Note: the PDK is modified. The flow below ran on IHP SG13G2 with a modified .lib file, in which the cells' delays, pin capacitances and power were randomly rescaled. The results are therefore not those of the original IHP SG13G2. The other PDK files (.lef, .gds, wire RC) are unchanged.

$ cat src/rtl/gshare_pkg.sv
// Shared types for the gshare prediction/resolution path.
// Default widths, resolver FSM states, in-flight entry layout, GHR repair helper.
package gshare_pkg;

    localparam int IDX_W_DEF = 4;
    localparam int GHR_W_DEF = 4;

    typedef enum logic {
        RUN,
        FLUSH
    } state_e;

    typedef struct packed {
        logic [IDX_W_DEF-1:0] index;
        logic                 taken;
        logic [GHR_W_DEF-1:0] ghr;
    } pend_entry_t;

    // Corrected history: pre-branch history shifted by the real outcome.
    function automatic logic [GHR_W_DEF-1:0] ghr_restore_f(
        input logic [GHR_W_DEF-1:0] ghr,
        input logic                 taken
    );
        return {ghr[GHR_W_DEF-2:0], taken};
    endfunction

endpackage

$ cat src/rtl/gshare_pend_fifo.sv
// In-order FIFO of in-flight predictions awaiting resolution.
// Clear has priority over push and pop; callers qualify push/pop.
module gshare_pend_fifo
    import gshare_pkg::*;
#(
    parameter int DEPTH = 4
) (
    input  logic                       clk,
    input  logic                       reset,
    input  logic                       push,
    input  logic                       pop,
    input  logic                       clear,
    input  pend_entry_t                wdata,
    output pend_entry_t                rdata,
    output logic                       full,
    output logic                       empty,
    output logic [$clog2(DEPTH):0]     count
);

    localparam int PTR_W = $clog2(DEPTH);
    localparam int CBW   = PTR_W + 1;

    pend_entry_t      mem_q [DEPTH];
    pend_entry_t      mem_d [DEPTH];
    logic [PTR_W-1:0] wr_q, wr_d;
    logic [PTR_W-1:0] rd_q, rd_d;
    logic [CBW-1:0]   cnt_q, cnt_d;

    assign rdata = mem_q[rd_q];
    assign full  = (cnt_q == CBW'(DEPTH));
    assign empty = (cnt_q == '0);
    assign count = cnt_q;

    // Next pointer/count/storage; pointers wrap naturally at DEPTH.
    always_comb begin
        mem_d = mem_q;
        wr_d  = wr_q;
        rd_d  = rd_q;
        cnt_d = cnt_q;
        if (clear) begin
            wr_d  = '0;
            rd_d  = '0;
            cnt_d = '0;
        end else begin
            if (push) begin
                mem_d[wr_q] = wdata;
                wr_d        = wr_q + 1'b1;
            end
            if (pop) begin
                rd_d = rd_q + 1'b1;
            end
            cnt_d = cnt_q + CBW'(push) - CBW'(pop);
        end
    end

    // State registers.
    always_ff @(posedge clk or negedge reset) begin
        if (!reset) begin
            for (int i = 0; i < DEPTH; i++) begin
                mem_q[i] <= '0;
            end
            wr_q  <= '0;
            rd_q  <= '0;
            cnt_q <= '0;
        end else begin
            mem_q <= mem_d;
            wr_q  <= wr_d;
            rd_q  <= rd_d;
            cnt_q <= cnt_d;
        end
    end

endmodule

$ cat src/rtl/gshare_resolver.sv
// Resolution end of the gshare predictor: in-order compare, PHT training, GHR repair.
// Optional GSHARE_RES_STATS_EN adds saturating hit/miss counters.
module gshare_resolver
    import gshare_pkg::*;
#(
    parameter int IDX_W = IDX_W_DEF,
    parameter int GHR_W = GHR_W_DEF,
    parameter int DEPTH = 4,
    parameter int CNT_W = 16
) (
    input  logic                     clk,
    input  logic                     reset,
    input  logic                     pred_valid,
    output logic                     pred_ready,
    input  logic [IDX_W-1:0]         pred_index,
    input  logic                     pred_taken,
    input  logic [GHR_W-1:0]         pred_ghr,
    input  logic                     res_valid,
    input  logic                     res_taken,
    output logic                     upd_valid,
    output logic [IDX_W-1:0]         upd_index,
    output logic                     upd_taken,
    output logic                     mispredict,
    output logic [GHR_W-1:0]         ghr_restore,
    output logic [$clog2(DEPTH):0]   pending,
    output logic                     res_orphan,
    output logic [CNT_W-1:0]         hit_cnt,
    output logic [CNT_W-1:0]         miss_cnt
);

    state_e            state_q, state_d;
    pend_entry_t       push_entry, head;
    logic              full, empty;
    logic              push, pop, miss, orphan_evt;
    logic              upd_valid_q, upd_valid_d;
    logic [IDX_W-1:0]  upd_index_q, upd_index_d;
    logic              upd_taken_q, upd_taken_d;
    logic              mispredict_q, mispredict_d;
    logic [GHR_W-1:0]  ghr_restore_q, ghr_restore_d;
    logic              orphan_q, orphan_d;

    // No full-bypass: a same-cycle pop never frees a slot for a push.
    assign pred_ready = (state_q == RUN) && !full;
    assign push_entry = '{index: pred_index, taken: pred_taken, ghr: pred_ghr};

    // Resolve the head; a miss squashes the queue and any same-cycle push.
    always_comb begin
        pop        = res_valid && !empty && (state_q == RUN);
        miss       = pop && (head.taken != res_taken);
        push       = pred_valid && pred_ready && !miss;
        orphan_evt = res_valid && !pop;
    end

    gshare_pend_fifo #(
        .DEPTH (DEPTH)
    ) u_fifo (
        .clk   (clk),
        .reset (reset),
        .push  (push),
        .pop   (pop),
        .clear (miss),
        .wdata (push_entry),
        .rdata (head),
        .full  (full),
        .empty (empty),
        .count (pending)
    );

    // FSM: one FLUSH cycle after every misprediction.
    always_comb begin
        state_d = state_q;
        unique case (state_q)
            RUN:     if (miss) state_d = FLUSH;
            FLUSH:   state_d = RUN;
            default: state_d = RUN;
        endcase
    end

    // Registered training / repair outputs and sticky orphan flag.
    always_comb begin
        upd_valid_d   = pop;
        upd_index_d   = pop ? head.index : upd_index_q;
        upd_taken_d   = pop ? res_taken : upd_taken_q;
        mispredict_d  = miss;
        ghr_restore_d = ghr_restore_q;
        if (miss) begin
            ghr_restore_d = ghr_restore_f(head.ghr, res_taken);
        end
        orphan_d = orphan_q | orphan_evt;
    end

    // State and output registers.
    always_ff @(posedge clk or negedge reset) begin
        if (!reset) begin
            state_q       <= RUN;
            upd_valid_q   <= 1'b0;
            upd_index_q   <= '0;
            upd_taken_q   <= 1'b0;
            mispredict_q  <= 1'b0;
            ghr_restore_q <= '0;
            orphan_q      <= 1'b0;
        end else begin
            state_q       <= state_d;
            upd_valid_q   <= upd_valid_d;
            upd_index_q   <= upd_index_d;
            upd_taken_q   <= upd_taken_d;
            mispredict_q  <= mispredict_d;
            ghr_restore_q <= ghr_restore_d;
            orphan_q      <= orphan_d;
        end
    end

    assign upd_valid   = upd_valid_q;
    assign upd_index   = upd_index_q;
    assign upd_taken   = upd_taken_q;
    assign mispredict  = mispredict_q;
    assign ghr_restore = ghr_restore_q;
    assign res_orphan  = orphan_q;

`ifdef GSHARE_RES_STATS_EN
    logic             hit;
    logic [CNT_W-1:0] hit_cnt_q, hit_cnt_d;
    logic [CNT_W-1:0] miss_cnt_q, miss_cnt_d;

    // Saturating statistics counters.
    always_comb begin
        hit        = pop && !miss;
        hit_cnt_d  = hit_cnt_q;
        miss_cnt_d = miss_cnt_q;
        if (hit && (hit_cnt_q != '1)) begin
            hit_cnt_d = hit_cnt_q + 1'b1;
        end
        if (miss && (miss_cnt_q != '1)) begin
            miss_cnt_d = miss_cnt_q + 1'b1;
        end
    end

    // Counter registers.
    always_ff @(posedge clk or negedge reset) begin
        if (!reset) begin
            hit_cnt_q  <= '0;
            miss_cnt_q <= '0;
        end else begin
            hit_cnt_q  <= hit_cnt_d;
            miss_cnt_q <= miss_cnt_d;
        end
    end

    assign hit_cnt  = hit_cnt_q;
    assign miss_cnt = miss_cnt_q;
`else
    assign hit_cnt  = '0;
    assign miss_cnt = '0;
`endif

endmodule

$ cat config.mk
export PLATFORM = ihp-sg13g2
export DESIGN_NAME = gshare_resolver
export DESIGN_NICKNAME = d
export VERILOG_FILES = /design/src/rtl/gshare_pkg.sv /design/src/rtl/gshare_pend_fifo.sv /design/src/rtl/gshare_resolver.sv
export SDC_FILE = /design/constraint.sdc
export NUM_CORES = 1
export LEC_CHECK = 0
export ABC_AREA = 1
export BUFFER_PORTS_ARGS = -buffer_cell sg13g2_buf_4
export CAP_MARGIN = 10
export CORE_ASPECT_RATIO = 0.6
export CORE_UTILIZATION = 35
export DETAILED_ROUTE_END_ITERATION = 16
export LIB_FILES = /design/modified/sg13g2_stdcell_typ_1p20V_25C.lib
export PLACE_DENSITY = 0.59
export SLEW_MARGIN = 20
export SYNTH_ARGS = -nofsm -noshare
export SYNTH_HDL_FRONTEND = slang
export SYNTH_SLANG_ARGS = --single-unit
$ cat constraint.sdc
create_clock -name clk -period 1.4 [get_ports clk]
set_input_delay 0.28 -clock clk [delete_from_list [all_inputs] [get_ports clk]]
set_output_delay 0.28 -clock clk [all_outputs]
set_load 0.01 [all_outputs]
$ cat ihp-sg13g2_excerpts/config.mk
# From ihp-sg13g2/config.mk (excerpt)
# A value set with ?= is a default, which the design's own settings replace.
export DONT_USE_CELLS += \
sg13g2_lgcp_1 \
sg13g2_sighold \
sg13g2_slgcp_1 \
sg13g2_dfrbp_2
export CORE_MARGIN ?= 17.5
export PLACE_DENSITY ?= 0.65
export MIN_ROUTING_LAYER    ?= Metal2
export MAX_ROUTING_LAYER    ?= Metal5
$ cat ihp-sg13g2_excerpts/tech.lef
# From ihp-sg13g2/lef/sg13g2_tech.lef (excerpt)
LAYER Metal1
  TYPE ROUTING ;
  DIRECTION HORIZONTAL ;
  PITCH 0.42 ;
  WIDTH 0.16 ;
END Metal1
LAYER Metal2
  TYPE ROUTING ;
  DIRECTION VERTICAL ;
  PITCH 0.48 ;
  WIDTH 0.20 ;
END Metal2
LAYER Metal3
  TYPE ROUTING ;
  DIRECTION HORIZONTAL ;
  PITCH 0.42 ;
  WIDTH 0.20 ;
END Metal3
LAYER Metal4
  TYPE ROUTING ;
  DIRECTION VERTICAL ;
  PITCH 0.48 ;
  WIDTH 0.20 ;
END Metal4
LAYER Metal5
  TYPE ROUTING ;
  DIRECTION HORIZONTAL ;
  PITCH 0.42 ;
  WIDTH 0.20 ;
END Metal5
# From ihp-sg13g2/lef/sg13g2_stdcell.lef (excerpt)
SITE CoreSite
  CLASS CORE ;
  SIZE 0.48 BY 3.78 ;
END CoreSite
$ cat ihp-sg13g2_excerpts/setRC.tcl
# From ihp-sg13g2/setRC.tcl (excerpt)
# Resistance in kohm and capacitance in pF, per um of wire. Final timing uses extracted values instead.
set_layer_rc -layer Metal2 -resistance 2.53519E-03 -capacitance 1.69121E-04
set_layer_rc -layer Metal3 -resistance 1.54329E-03 -capacitance 1.82832E-04
set_layer_rc -layer Metal4 -resistance 6.31424E-04 -capacitance 1.66454E-04
set_layer_rc -layer Metal5 -resistance 6.84051E-04 -capacitance 8.57431E-05
set_wire_rc -signal -resistance 2.07259E-03 -capacitance 1.73072E-04
set_wire_rc -clock -resistance 2.48603E-03 -capacitance 1.44812E-04
$ cat ihp-sg13g2_excerpts/modified/cells.lib
/* Modified .lib (not the original IHP SG13G2 values) */
/* Excerpt of the modified library that the flow read. It holds, for a selection of cell families,
   the type with the most instances after synthesis (run 1). It also covers part of the worst setup
   path after synthesis (run 1). Delay tables are given for some arcs of that path, cut to the rows
   and columns near its slews and loads. Where several tables fit an arc's edges, the slowest sets
   its delay; tables that set no delay on this path are left out. Further tables are examples, with
   their first few index points only. Other cells, attributes and tables are omitted. */
/* /design/modified/sg13g2_stdcell_typ_1p20V_25C.lib (modified) */
library (sg13g2_stdcell_typ_1p20V_25C) {
  delay_model : table_lookup;
  capacitive_load_unit (1,pf);
  leakage_power_unit : "1pW";
  time_unit : "1ns";
  voltage_unit : "1V";
  nom_voltage : 1.2;
  power_lut_template (POWER_7x7ds1) {
    variable_1 : input_transition_time;
    variable_2 : total_output_net_capacitance;
  }
  lu_table_template (TIMING_DELAY_7x7ds1) {
    variable_1 : input_net_transition;
    variable_2 : total_output_net_capacitance;
  }
  power_lut_template (passive_POWER_7x1ds1) {
    variable_1 : input_transition_time;
  }
  cell (sg13g2_a21oi_1) {
    area : 9.072;
    cell_leakage_power : 112.187;
    pin (Y) {
      direction : "output";
      function : "!((A1*A2)+B1)";
      timing () {
        related_pin : "A1";
        timing_sense : negative_unate;
        timing_type : combinational;
        cell_rise (TIMING_DELAY_7x7ds1) {
          index_1 ("0.0186, 0.0966");
          index_2 ("0.001, 0.0234");
          values ( \
            "0.045972, 0.175129", \
            "0.0711948, 0.206939" \
          );
        }
      }
      timing () {
        related_pin : "B1";
        timing_sense : negative_unate;
        timing_type : combinational;
        when : "(A1 * !A2)";
        cell_fall (TIMING_DELAY_7x7ds1) {
          index_1 ("0.0186, 0.0966");
          index_2 ("0.001, 0.0234");
          values ( \
            "0.0218159, 0.072866", \
            "0.0431675, 0.118113" \
          );
        }
      }
      internal_power () {
        related_pin : "B1";
        rise_power (POWER_7x7ds1) {
          index_1 ("0.0186, 0.0966, 0.174");
          index_2 ("0.001, 0.0234");
          values ( \
            "0.00361584, 0.00433728", \
            "0.00352, 0.00393602", \
            "0.00376829, 0.00381259" \
          );
        }
      }
    }
    pin (A1) {
      direction : "input";
      capacitance : 0.00259197;
    }
    pin (A2) {
      direction : "input";
      capacitance : 0.00262256;
    }
    pin (B1) {
      direction : "input";
      capacitance : 0.00247533;
    }
  }
  cell (sg13g2_buf_1) {
    area : 7.2576;
    cell_leakage_power : 92.6663;
    pin (X) {
      direction : "output";
      function : "A";
    }
    pin (A) {
      direction : "input";
      capacitance : 0.00208232;
    }
  }
  cell (sg13g2_buf_4) {
    area : 14.5152;
    pin (X) {
      direction : "output";
      function : "A";
      timing () {
        related_pin : "A";
        timing_sense : positive_unate;
        timing_type : combinational;
        cell_fall (TIMING_DELAY_7x7ds1) {
          index_1 ("0.0186, 0.0966");
          index_2 ("0.001, 0.0936");
          values ( \
            "0.0886713, 0.179837", \
            "0.14178, 0.234378" \
          );
        }
      }
    }
    pin (A) {
      direction : "input";
      capacitance : 0.00340598;
    }
  }
  cell (sg13g2_dfrbpq_1) {
    area : 48.9888;
    cell_leakage_power : 530.937;
    pin (Q) {
      direction : "output";
      function : "IQ";
      timing () {
        related_pin : "CLK";
        timing_sense : non_unate;
        timing_type : rising_edge;
        cell_rise (TIMING_DELAY_7x7ds1) {
          index_1 ("0.0186, 0.0966, 0.174");
          index_2 ("0.001, 0.0234");
          values ( \
            "0.165691, 0.234849", \
            "0.205516, 0.275284", \
            "0.232725, 0.302365" \
          );
        }
      }
    }
    pin (CLK) {
      direction : "input";
      capacitance : 0.00182799;
      internal_power () {
        rise_power (passive_POWER_7x1ds1) {
          index_1 ("0.0186, 0.0966, 0.174");
          values ( \
            "0.0104945, 0.0101275, 0.0101526" \
          );
        }
      }
    }
    pin (D) {
      direction : "input";
      capacitance : 0.000936949;
    }
    pin (RESET_B) {
      direction : "input";
      capacitance : 0.0033572;
    }
    ff (IQ,IQN) {
      clear : "RESET_B'";
      clocked_on : "CLK";
      next_state : "D";
    }
  }
  cell (sg13g2_inv_1) {
    area : 5.4432;
    cell_leakage_power : 65.5233;
    pin (Y) {
      direction : "output";
      function : "!(A)";
      timing () {
        related_pin : "A";
        timing_sense : negative_unate;
        timing_type : combinational;
        cell_rise (TIMING_DELAY_7x7ds1) {
          index_1 ("0.0186, 0.0966");
          index_2 ("0.001, 0.0234, 0.039");
          values ( \
            "0.0294075, 0.121403, 0.183236", \
            "0.0569618, 0.182152, 0.246449" \
          );
        }
      }
    }
    pin (A) {
      direction : "input";
      capacitance : 0.00266673;
    }
  }
  cell (sg13g2_mux2_1) {
    area : 18.144;
    cell_leakage_power : 192.144;
    pin (X) {
      direction : "output";
      function : "(!S*A0)+(S*A1)";
      timing () {
        related_pin : "A0";
        timing_sense : positive_unate;
        timing_type : combinational;
        cell_rise (TIMING_DELAY_7x7ds1) {
          index_1 ("0.0186, 0.0966, 0.174");
          index_2 ("0.001, 0.0234, 0.039");
          values ( \
            "0.129863, 0.245946, 0.318912", \
            "0.188239, 0.304869, 0.377993", \
            "0.227963, 0.346061, 0.41942" \
          );
        }
      }
    }
    pin (A0) {
      direction : "input";
      capacitance : 0.002002;
    }
    pin (A1) {
      direction : "input";
      capacitance : 0.00207692;
    }
    pin (S) {
      direction : "input";
      capacitance : 0.00363622;
    }
  }
  cell (sg13g2_nand2_1) {
    area : 7.2576;
    cell_leakage_power : 70.6837;
    pin (Y) {
      direction : "output";
      function : "!(A*B)";
    }
    pin (A) {
      direction : "input";
      capacitance : 0.00256848;
    }
    pin (B) {
      direction : "input";
      capacitance : 0.00265053;
    }
  }
  cell (sg13g2_nand3_1) {
    area : 9.072;
    pin (Y) {
      direction : "output";
      function : "!(A*B*C)";
      timing () {
        related_pin : "A";
        timing_sense : negative_unate;
        timing_type : combinational;
        cell_fall (TIMING_DELAY_7x7ds1) {
          index_1 ("0.0966, 0.174, 0.3294");
          index_2 ("0.001, 0.0234");
          values ( \
            "0.0902468, 0.282205", \
            "0.111323, 0.328028", \
            "0.14059, 0.404569" \
          );
        }
      }
    }
    pin (A) {
      direction : "input";
      capacitance : 0.002563;
    }
    pin (B) {
      direction : "input";
      capacitance : 0.00267845;
    }
    pin (C) {
      direction : "input";
      capacitance : 0.00265146;
    }
  }
  cell (sg13g2_nor2_1) {
    area : 7.2576;
    cell_leakage_power : 55.5587;
    pin (Y) {
      direction : "output";
      function : "!(A+B)";
    }
    pin (A) {
      direction : "input";
      capacitance : 0.00206766;
    }
    pin (B) {
      direction : "input";
      capacitance : 0.00198496;
    }
  }
  cell (sg13g2_nor2_2) {
    area : 10.8864;
    pin (Y) {
      direction : "output";
      function : "!(A+B)";
      timing () {
        related_pin : "A";
        timing_sense : negative_unate;
        timing_type : combinational;
        cell_fall (TIMING_DELAY_7x7ds1) {
          index_1 ("0.0186, 0.0966");
          index_2 ("0.001, 0.0234, 0.039");
          values ( \
            "0.0366494, 0.0787662, 0.106006", \
            "0.0757793, 0.142547, 0.17622" \
          );
        }
      }
    }
    pin (A) {
      direction : "input";
      capacitance : 0.00394626;
    }
    pin (B) {
      direction : "input";
      capacitance : 0.00381094;
    }
  }
  cell (sg13g2_o21ai_1) {
    area : 9.072;
    cell_leakage_power : 122.841;
    pin (Y) {
      direction : "output";
      function : "!((A1+A2)*B1)";
      timing () {
        related_pin : "A1";
        timing_sense : negative_unate;
        timing_type : combinational;
        cell_rise (TIMING_DELAY_7x7ds1) {
          index_1 ("0.0186, 0.0966, 0.174");
          index_2 ("0.001, 0.0234, 0.039");
          values ( \
            "0.0962518, 0.322023, 0.476617", \
            "0.137302, 0.368686, 0.523688", \
            "0.163993, 0.408622, 0.564191" \
          );
        }
      }
      internal_power () {
        related_pin : "B1";
        rise_power (POWER_7x7ds1) {
          index_1 ("0.0186, 0.0966");
          index_2 ("0.001, 0.0234, 0.039");
          values ( \
            "0.00260647, 0.00339688, 0.00338515", \
            "0.00237043, 0.00303362, 0.0030936" \
          );
        }
      }
    }
    pin (A1) {
      direction : "input";
      capacitance : 0.00246123;
    }
    pin (A2) {
      direction : "input";
      capacitance : 0.00243864;
    }
    pin (B1) {
      direction : "input";
      capacitance : 0.00234303;
    }
  }
  cell (sg13g2_tielo) {
    area : 7.2576;
    cell_leakage_power : 42.229;
    pin (L_LO) {
      direction : "output";
      function : "0";
    }
  }
  cell (sg13g2_xnor2_1) {
    area : 14.5152;
    cell_leakage_power : 111.017;
    pin (Y) {
      direction : "output";
      function : "!(A^B)";
      timing () {
        related_pin : "A";
        timing_sense : non_unate;
        timing_type : combinational;
        cell_rise (TIMING_DELAY_7x7ds1) {
          index_1 ("0.0186, 0.0966");
          index_2 ("0.001, 0.0234");
          values ( \
            "0.0854019, 0.292672", \
            "0.128642, 0.343175" \
          );
        }
      }
    }
    pin (A) {
      direction : "input";
      capacitance : 0.00444121;
    }
    pin (B) {
      direction : "input";
      capacitance : 0.00401976;
    }
  }
}
# results with the modified .lib
; The excerpt's cells in the synthesized netlist (run 1)
[synth_cell_usage]
columns = cell, count, total_area_um2
row1 = dfrbpq_1, 51, 2498.4
row2 = nand2_1, 37, 268.5
row3 = o21ai_1, 36, 326.6
row4 = a21oi_1, 35, 317.5
row5 = buf_1, 35, 254.0
row6 = inv_1, 27, 147.0
row7 = nor2_1, 17, 123.4
row8 = nand3_1, 9, 81.6
row9 = mux2_1, 6, 108.9
row10 = buf_4, 5, 72.6
row11 = nor2_2, 3, 32.7
row12 = xnor2_1, 2, 29.0
row13 = tielo, 1, 7.3
row14 = other types (10), 19, 275.8
row15 = all cells, 283, 4543.3

; Cell delays on the worst setup path before layout (run 1)
; Ideal clock, no wire load.
[synth_launch]
path_type = register -> register
launch_clk_at_ns = 0.0000
[synth_arcs]
columns = cell, arc, edges, in_slew_ns, fanout, output_load_pF, cell_delay_ns
row1 = dfrbpq_1, CLK->Q, rise->rise, 0.0000, 4, 0.0194, 0.2128
row2 = nor2_2, A->Y, rise->fall, 0.0930, 3, 0.0102, 0.1010
row3 = a21oi_1, A1->Y, fall->rise, 0.0641, 2, 0.0126, 0.1296
row4 = nand2_1, A->Y, rise->fall, 0.1309, 3, 0.0098, 0.1390
row5 = a21oi_2, B1->Y, fall->rise, 0.1101, 8, 0.0202, 0.1289
row6 = nand3_1, A->Y, rise->fall, 0.1169, 1, 0.0033, 0.1158
row7 = buf_4, A->X, fall->fall, 0.0890, 7, 0.0229, 0.1585
row8 = buf_8, A->X, fall->fall, 0.0489, 10, 0.0232, 0.1212
row9 = nor2_1, B->Y, fall->rise, 0.0359, 1, 0.0025, 0.0772
row10 = a21oi_1, B1->Y, rise->fall, 0.0669, 1, 0.0009, 0.0349
[synth_capture]
arrival_ns = 1.2189
t_required_ns = 1.2719
setup_slack_ns = 0.0529

# results with the modified .lib
==> out/summary.md, run 1 <==
* **critical hold path startpoint** pred_index[3]
* **hold-critical path depth** 3
* **vias in the first global route** 2074
* **global-route wire length before repair** 13380 microns
* **clock insertion delay at the later pin of the skew report** 0.26 ns
* **total number of tap cells** 0
* **timing startpoint of the critical path** u_fifo.rd_q[0]
* **drc violations** 0
* **crit path kind** reg -> reg
* **Filler Cells Inserted** 757
* **Clock Skew** 0.004121 ns
* **die outline area** 22440 sq um
* **number of synthesized register bits** 51
* **number of DRC markers after the initial detailed-route iteration** 79
* **number of buffers inserted for hold repair after clock tree synthesis** 0
* **remaining antenna violation count** 0
* **post-synthesis sequential area ratio** 54.99%
* **Pwr per Cell Area** 1004 nW/um^2
* **Final Critical Period** 1.466 ns
* **Reg-to-Reg Start** u_fifo.rd_q[0]
* **number of top-level design ports** 62
* **DP Wirelength** 6833 microns
* **unrepaired setup endpoints after global routing** yes
* **Num CTS Buffers** 9
* **total area of multi-input combinational cells** 1477 sq um
* **global-route total usage across every layer** 5.345%
* **fin crit share** 104.7%
* **amount of wire on Metal4 after detailed routing** 40 microns
* **CTS root buf** buf_8
* **height of the die** 123.3 microns
* **post-route Metal2 wirelength** 4108 microns
* **max-fanout violation count** 0
* **Final Setup Violations** 19
* **failing checks** negative setup slack
* **flop-to-flop setup slack** -0.07 ns
* **area grow syn2layout** 22.56%
* **Yosys cell types** 23
* **length of routed Metal3 wiring** 4538 microns
* **standard cell area after detailed placement** 5062 sq um
* **effective utilization at floorplan** 37.32%
* **WP data required** 1.51 ns
* **kind of capture point of the worst setup path** register
* **nature of the critical path startpoint** register
* **final-report max-slew violation count** 0
* **count of H-tree levels built during CTS** 3
* **Post-Syn Area per Cell** 16.05 sq um
* **Static Leak** 0.3367 uW
* **Core Footprint** 12170 sq um
* **peak supply drop** 33540 uV
* **Worst-path clk slew** 0.04 ns
* **endpoints failing hold** 0
* **initial antenna violation count** 0
* **Max clock buf depth** 2
* **cell area after synthesis** 4543 sq um
* **slew at the pin with the worst max-slew slack** 0.2643 ns
* **row cnt** 22
* **commonest non-fill, non-tap cell in the layout** dfrbpq_1
* **cell area after layout** 5568 sq um
* **layout cell share with drive strength beyond 1** 24.10%
* **commonest non-fill, non-tap cells in the layout** dfrbpq_1, o21ai_1, buf_1
* **Final Util** 45.74%
* **Max Clk Rate** 0.6821 GHz
* **footprint of the flip-flops and latches** 2502 sq um
* **path depth of the worst reg2reg path** 9
* **pin count of the biggest net entering global routing** 9
* **status** finished, violations left
* **capturing point of the worst reg2reg path** u_fifo.mem_q[25]
* **Worst slew margin** 89.46%
* **setup tns final** -0.5646 ns
* **GP Congestion** 0.4883
* **antenna diode instance count** 0
* **count of port buffers added during placement** 28
* **vias per cell** 5.294
* **Cells after Synth** 283
* **Critical Path AT** 1.58 ns
* **HP Class** in -> reg
* **maximum fanout encountered on the critical timing path** 8
* **Die Span X** 182.1 microns
* **clock tree from TritonCTS** built
* **DRT Pass-1 Iters** 4
* **wire per inst** 24.06 microns
* **global route overflow** 0
* **crit path capture** u_fifo.mem_q[25]
* **worst setup slack before clock tree synthesis** -0.1572 ns
* **worst setup slack after layout** -0.06598 ns
* **final net count** 372
* **via count** 1911
* **final routed wirelength across all metal layers** 8687 microns
* **total of max-cap violations** 0
* **TritonCTS sink count** 51
* **yosys synthesis warning count** 1
final cells by class:
cell class                      instances  share of cell area [%]
Tie cell                               32                   4.171
Timing Repair Buffer                   79                   16.78
Clock buffer                           14                   4.464
Sequential cell                        51                   44.93
Multi-Input combinational cell        156                   26.52
Inverter                               29                   3.128
cell usage after synthesis:
master    number  area, sq um
buf_2          1        9.072
nand2_2        3        32.66
nor2b_1        2        18.14
buf_8          5        117.9
nand3_1        9        81.65
nor2_2         3        32.66
a21oi_2        2        29.03
o21ai_1       36        326.6
a21oi_1       35        317.5
dfrbpq_1      51         2498
nand2_1       37        268.5
buf_4          5        72.58
nor2_1        17        123.4
inv_8          1        18.14
inv_2          1        7.258
mux2_1         6        108.9
a21o_1         2        25.40
tielo          1        7.258
inv_1         27        147.0
xnor2_1        2        29.03
nor3_1         1        9.072
buf_1         35        254.0
nand2b_1       1        9.072
power breakdown:
group | switching (uW) | internal, uW | total, uW
combinational | 851 | 1030 | 1880
clock | 311 | 468 | 779
sequential | 216 | 2710 | 2930
per-layer routing:
layer | vias up | global-route usage [%] | share of wire [%]
Metal1 | 1044 | - | -
Metal2 | 857 | 11.20 | 47
Metal3 | 10 | 10.21 | 52
Metal4 | 0 | 0 | 0.46
Metal5 | - | 0 | 0
cell families (layout without fill, tap and decap cells):
| logic type | after synthesis | count (layout) | synth area share (%) |
|---|---|---|---|
| AO/OA/AOI/OAI | 75 | 75 | 15.38 |
| buffers and inverters | 75 | 122 | 13.78 |
| AND/OR/NAND/NOR | 73 | 73 | 12.66 |
| flip-flops | 51 | 51 | 54.99 |
| other | 1 | 32 | 0.1597 |
| XOR/XNOR | 2 | 2 | 0.6390 |
| multiplexers | 6 | 6 | 2.396 |
sequential cells by signal (all words and copies together) (netlist names):
register	flops
u_fifo.mem_q	32
ghr_restore	4
upd_index	4
u_fifo.count	3
u_fifo.rd_q	2
u_fifo.wr_q	2
mispredict	1
res_orphan	1
upd_taken	1
upd_valid	1
worst min-delay path by stage:
stage	end	slack, ns
after floorplan	u_fifo.mem_q[0]	0.29
after CTS	u_fifo.mem_q[35]	0.24
after global placement	res_orphan	0.29
final	u_fifo.mem_q[35]	0.24
after detailed placement	res_orphan	0.29
after global routing	u_fifo.mem_q[35]	0.22
stage by stage:
step / instances / hold WS (ns) / total power, uW
final: 361 / 0.2397 / 5589
after global routing: 361 / 0.2168 / 5954
after CTS: 356 / 0.2418 / 5449
after detailed placement: 340 / 0.2872 / 4617
after global placement: 340 / 0.2860 / 4582
after floorplan: 314 / 0.2862 / 4027
critical path, cell delays in order (launching register included):
cell and delay [ns]:
dfrbpq_2 0.25, inv_8 0.05, nand2_2 0.06, nand2_2 0.05, nand3_1 0.16, a21oi_2 0.15
nand3_1 0.16, buf_2 0.18, buf_8 0.14, o21ai_1 0.13
what timing repair did:
action                                  in CTS  in global routing
gates resized for setup                      8                 29
setup buffers                                2                  6
pin swaps                                    6                  9
endpoints found under the setup margin      34                 37
No activity file was read; power rests on OpenSTA's default activity.
==> run 2, diff against run 1 <==
--- a/config.mk
+++ b/config.mk
@@ -12,7 +12,7 @@
 export CORE_UTILIZATION = 35
 export DETAILED_ROUTE_END_ITERATION = 16
 export LIB_FILES = /design/modified/sg13g2_stdcell_typ_1p20V_25C.lib
-export PLACE_DENSITY = 0.59
+export PLACE_DENSITY = 0.57
 export SLEW_MARGIN = 20
 export SYNTH_ARGS = -nofsm -noshare
 export SYNTH_HDL_FRONTEND = slang
==> constraint.sdc (replaced) <==
create_clock -name clk -period 1.8 [get_ports clk]
set_input_delay 0.36 -clock clk [delete_from_list [all_inputs] [get_ports clk]]
set_output_delay 0.36 -clock clk [all_outputs]
set_load 0.01 [all_outputs]
# results with the modified .lib
==> out/summary.md, run 2 (synthesis gave the netlist of run 1 again) <==
* **Max clock buf depth** 2, unchanged
* **clock tree from TritonCTS** built
* **height of the die** 123.3 microns, unchanged
* **GP Congestion** 0.4979, +2.0%
* **Worst slew margin** 89.99%, +0.53 points
* **Final Util** 42.98%, -2.8 points
* **commonest non-fill, non-tap cells in the layout** dfrbpq_1, nand2_1, o21ai_1
* **endpoints failing hold** 0, unchanged
* **final routed wirelength across all metal layers** 8275 microns, -4.7%
* **category of cells accounting for the largest share of critical-path delay** simple AND/OR/NAND/NOR gates
* **Pwr per Cell Area** 786.8 nW/um^2, -22%
* **Die Span X** 182.1 microns, unchanged
* **row cnt** 22, unchanged
* **Num CTS Buffers** 9, unchanged
* **Final Critical Period** 1.553 ns, +0.08665 ns
* **final net count** 353, -5.1%
* **Reg-to-Reg Start** u_fifo.rd_q[0]
* **setup tns final** 0 ns, +0.5646 ns
* **area grow syn2layout** 15.18%
* **number of top-level design ports** 62, unchanged
* **global route overflow** 0, unchanged
* **critical hold path startpoint** res_orphan
* **vias per cell** 5.404, +2.1%
* **path depth of the worst reg2reg path** 8, -1
* **capturing point of the worst reg2reg path** u_fifo.mem_q[16]
* **die outline area** 22440 sq um, unchanged
* **remaining antenna violation count** 0, unchanged
* **antenna diode instance count** 0, unchanged
* **global-route wire length before repair** 13040 microns, -2.6%
* **number of DRC markers after the initial detailed-route iteration** 54, -32%
* **Max Clk Rate** 0.6441 GHz, -5.6%
* **count of H-tree levels built during CTS** 3, unchanged
* **maximum fanout encountered on the critical timing path** 8, unchanged
* **final-report max-slew violation count** 0, unchanged
* **crit path buf inv count** 2, -1
* **global-route total usage across every layer** 5.153%, -0.19 points
* **vias in the first global route** 2002, -3.5%
* **effective utilization at floorplan** 37.32%, unchanged
* **WP data required** 1.90 ns, +0.39 ns
* **number of buffers inserted for hold repair after clock tree synthesis** 0, unchanged
* **status** finished clean
* **Critical Path AT** 1.65 ns, +0.07 ns
* **destination of the worst hold path** res_orphan
* **TritonCTS sink count** 51, unchanged
* **standard cell area after detailed placement** 4942 sq um, -2.4%
* **slew at the pin with the worst max-slew slack** 0.2510 ns, -0.01331 ns
* **Reg with most FFs** u_fifo.mem_q
* **flop-to-flop setup slack** 0.25 ns, +0.31 ns
* **Worst-path clk slew** 0.04 ns, about the same
* **Final Setup Violations** 0, -19
* **DP Wirelength** 6567 microns, -3.9%
* **nature of the critical path startpoint** register
* **cell type of the slowest stage on the worst timing path** dfrbpq_2
* **total of max-cap violations** 0, unchanged
* **max reg flops** 32, unchanged
* **Largest stage delay, worst path** 0.26 ns, about the same
* **max-fanout violation count** 0, unchanged
* **commonest non-fill, non-tap cell in the layout** dfrbpq_1
* **critical path depth** 8, -1
* **total number of tap cells** 0, unchanged
* **Critical Path, Cell by Cell** inv_8, nand2_2, nand2_2, nand3_1, a21oi_2, nand3_1, buf_1, o21ai_1
* **Static Leak** 0.3496 uW, +3.8%
* **peak supply drop** 6754 uV, -80%
* **kind of capture point of the worst setup path** register
* **drc violations** 0, unchanged
* **count of port buffers added during placement** 28, unchanged
* **layout cell share with drive strength beyond 1** 16.37%, -7.7 points
* **worst setup slack before clock tree synthesis** 0.03118 ns, +0.1884 ns
* **initial antenna violation count** 0, unchanged
* **pin count of the biggest net entering global routing** 9, unchanged
* **wire per inst** 24.20 microns, +0.55%
* **cell area after layout** 5233 sq um, -6.0%
* **clock insertion delay at the later pin of the skew report** 0.26 ns, about the same
* **via count** 1848, -3.3%
* **fin crit share** 86.26%, -18 points
* **hold-critical path depth** 1, -2
* **CTS root buf** buf_8
* **HP Class** reg -> reg
* **worst setup slack after layout** 0.2474 ns, +0.3134 ns
* **Core Footprint** 12170 sq um, unchanged
* **DRT Pass-1 Iters** 4, unchanged
* **unrepaired setup endpoints after global routing** no
* **Clock Skew** 0.003635 ns, -0.0004860 ns
* **crit path kind** reg -> reg
==> run 2: cell count changes in the layout (fill, tap and decap cells not counted), sizes merged <==
| cell | delta |
|---|---|
| buf | -19 |
==> run 2: where the power goes <==
group	total, uW	switching, uW	internal, uW
Sequential	2290	177	2110
Combinational	1240	594	641
Clock	595	230	364
Total	4120	1000	3120
==> run 2: stage by stage <==
step / power, uW / hold slack, ns / instances
after floorplan: 3132 / 0.2862 / 314
after global routing: 4395 / 0.2973 / 342
final: 4117 / 0.3037 / 342
after global placement: 3505 / 0.2926 / 326
after CTS: 4132 / 0.3054 / 340
after detailed placement: 3529 / 0.2927 / 326
==> run 2: what timing repair did <==
| item | CTS | global route |
|---|---|---|
| endpoints found under the setup margin | 0 | 14 |
| gates resized for setup | 0 | 8 |
| setup buffers | 0 | 2 |
==> run 2: area by class of cell <==
cell class                 instances  area (sq um)
fill                             758          6942
sequential                        51          2502
inverter                          29         172.4
clock buffer                      14         248.6
timing repair buffer              60         665.9
tie                               32         232.2
multi-input combinational        156          1412
==> run 2: how the worst max path moves through the flow <==
stage                     from               end  slack, ns
2_1_floorplan        res_valid   u_fifo.mem_q[4]       0.39
4_1_cts         u_fifo.rd_q[0]  u_fifo.mem_q[34]       0.01
5_1_grt        u_fifo.count[0]  u_fifo.mem_q[34]       0.04
6_report        u_fifo.rd_q[0]  u_fifo.mem_q[16]       0.25
3_3_place_gp    u_fifo.rd_q[0]  u_fifo.mem_q[34]       0.05
3_5_place_dp    u_fifo.rd_q[0]  u_fifo.mem_q[32]       0.03
==> run 2: metal layers <==
metal,GRT usage (%),vias up,routed length (microns)
Metal2,10.60,829,3812
Metal1,-,1004,-
Metal3,9.995,15,4396
Metal5,0,-,0
Metal4,0,0,66
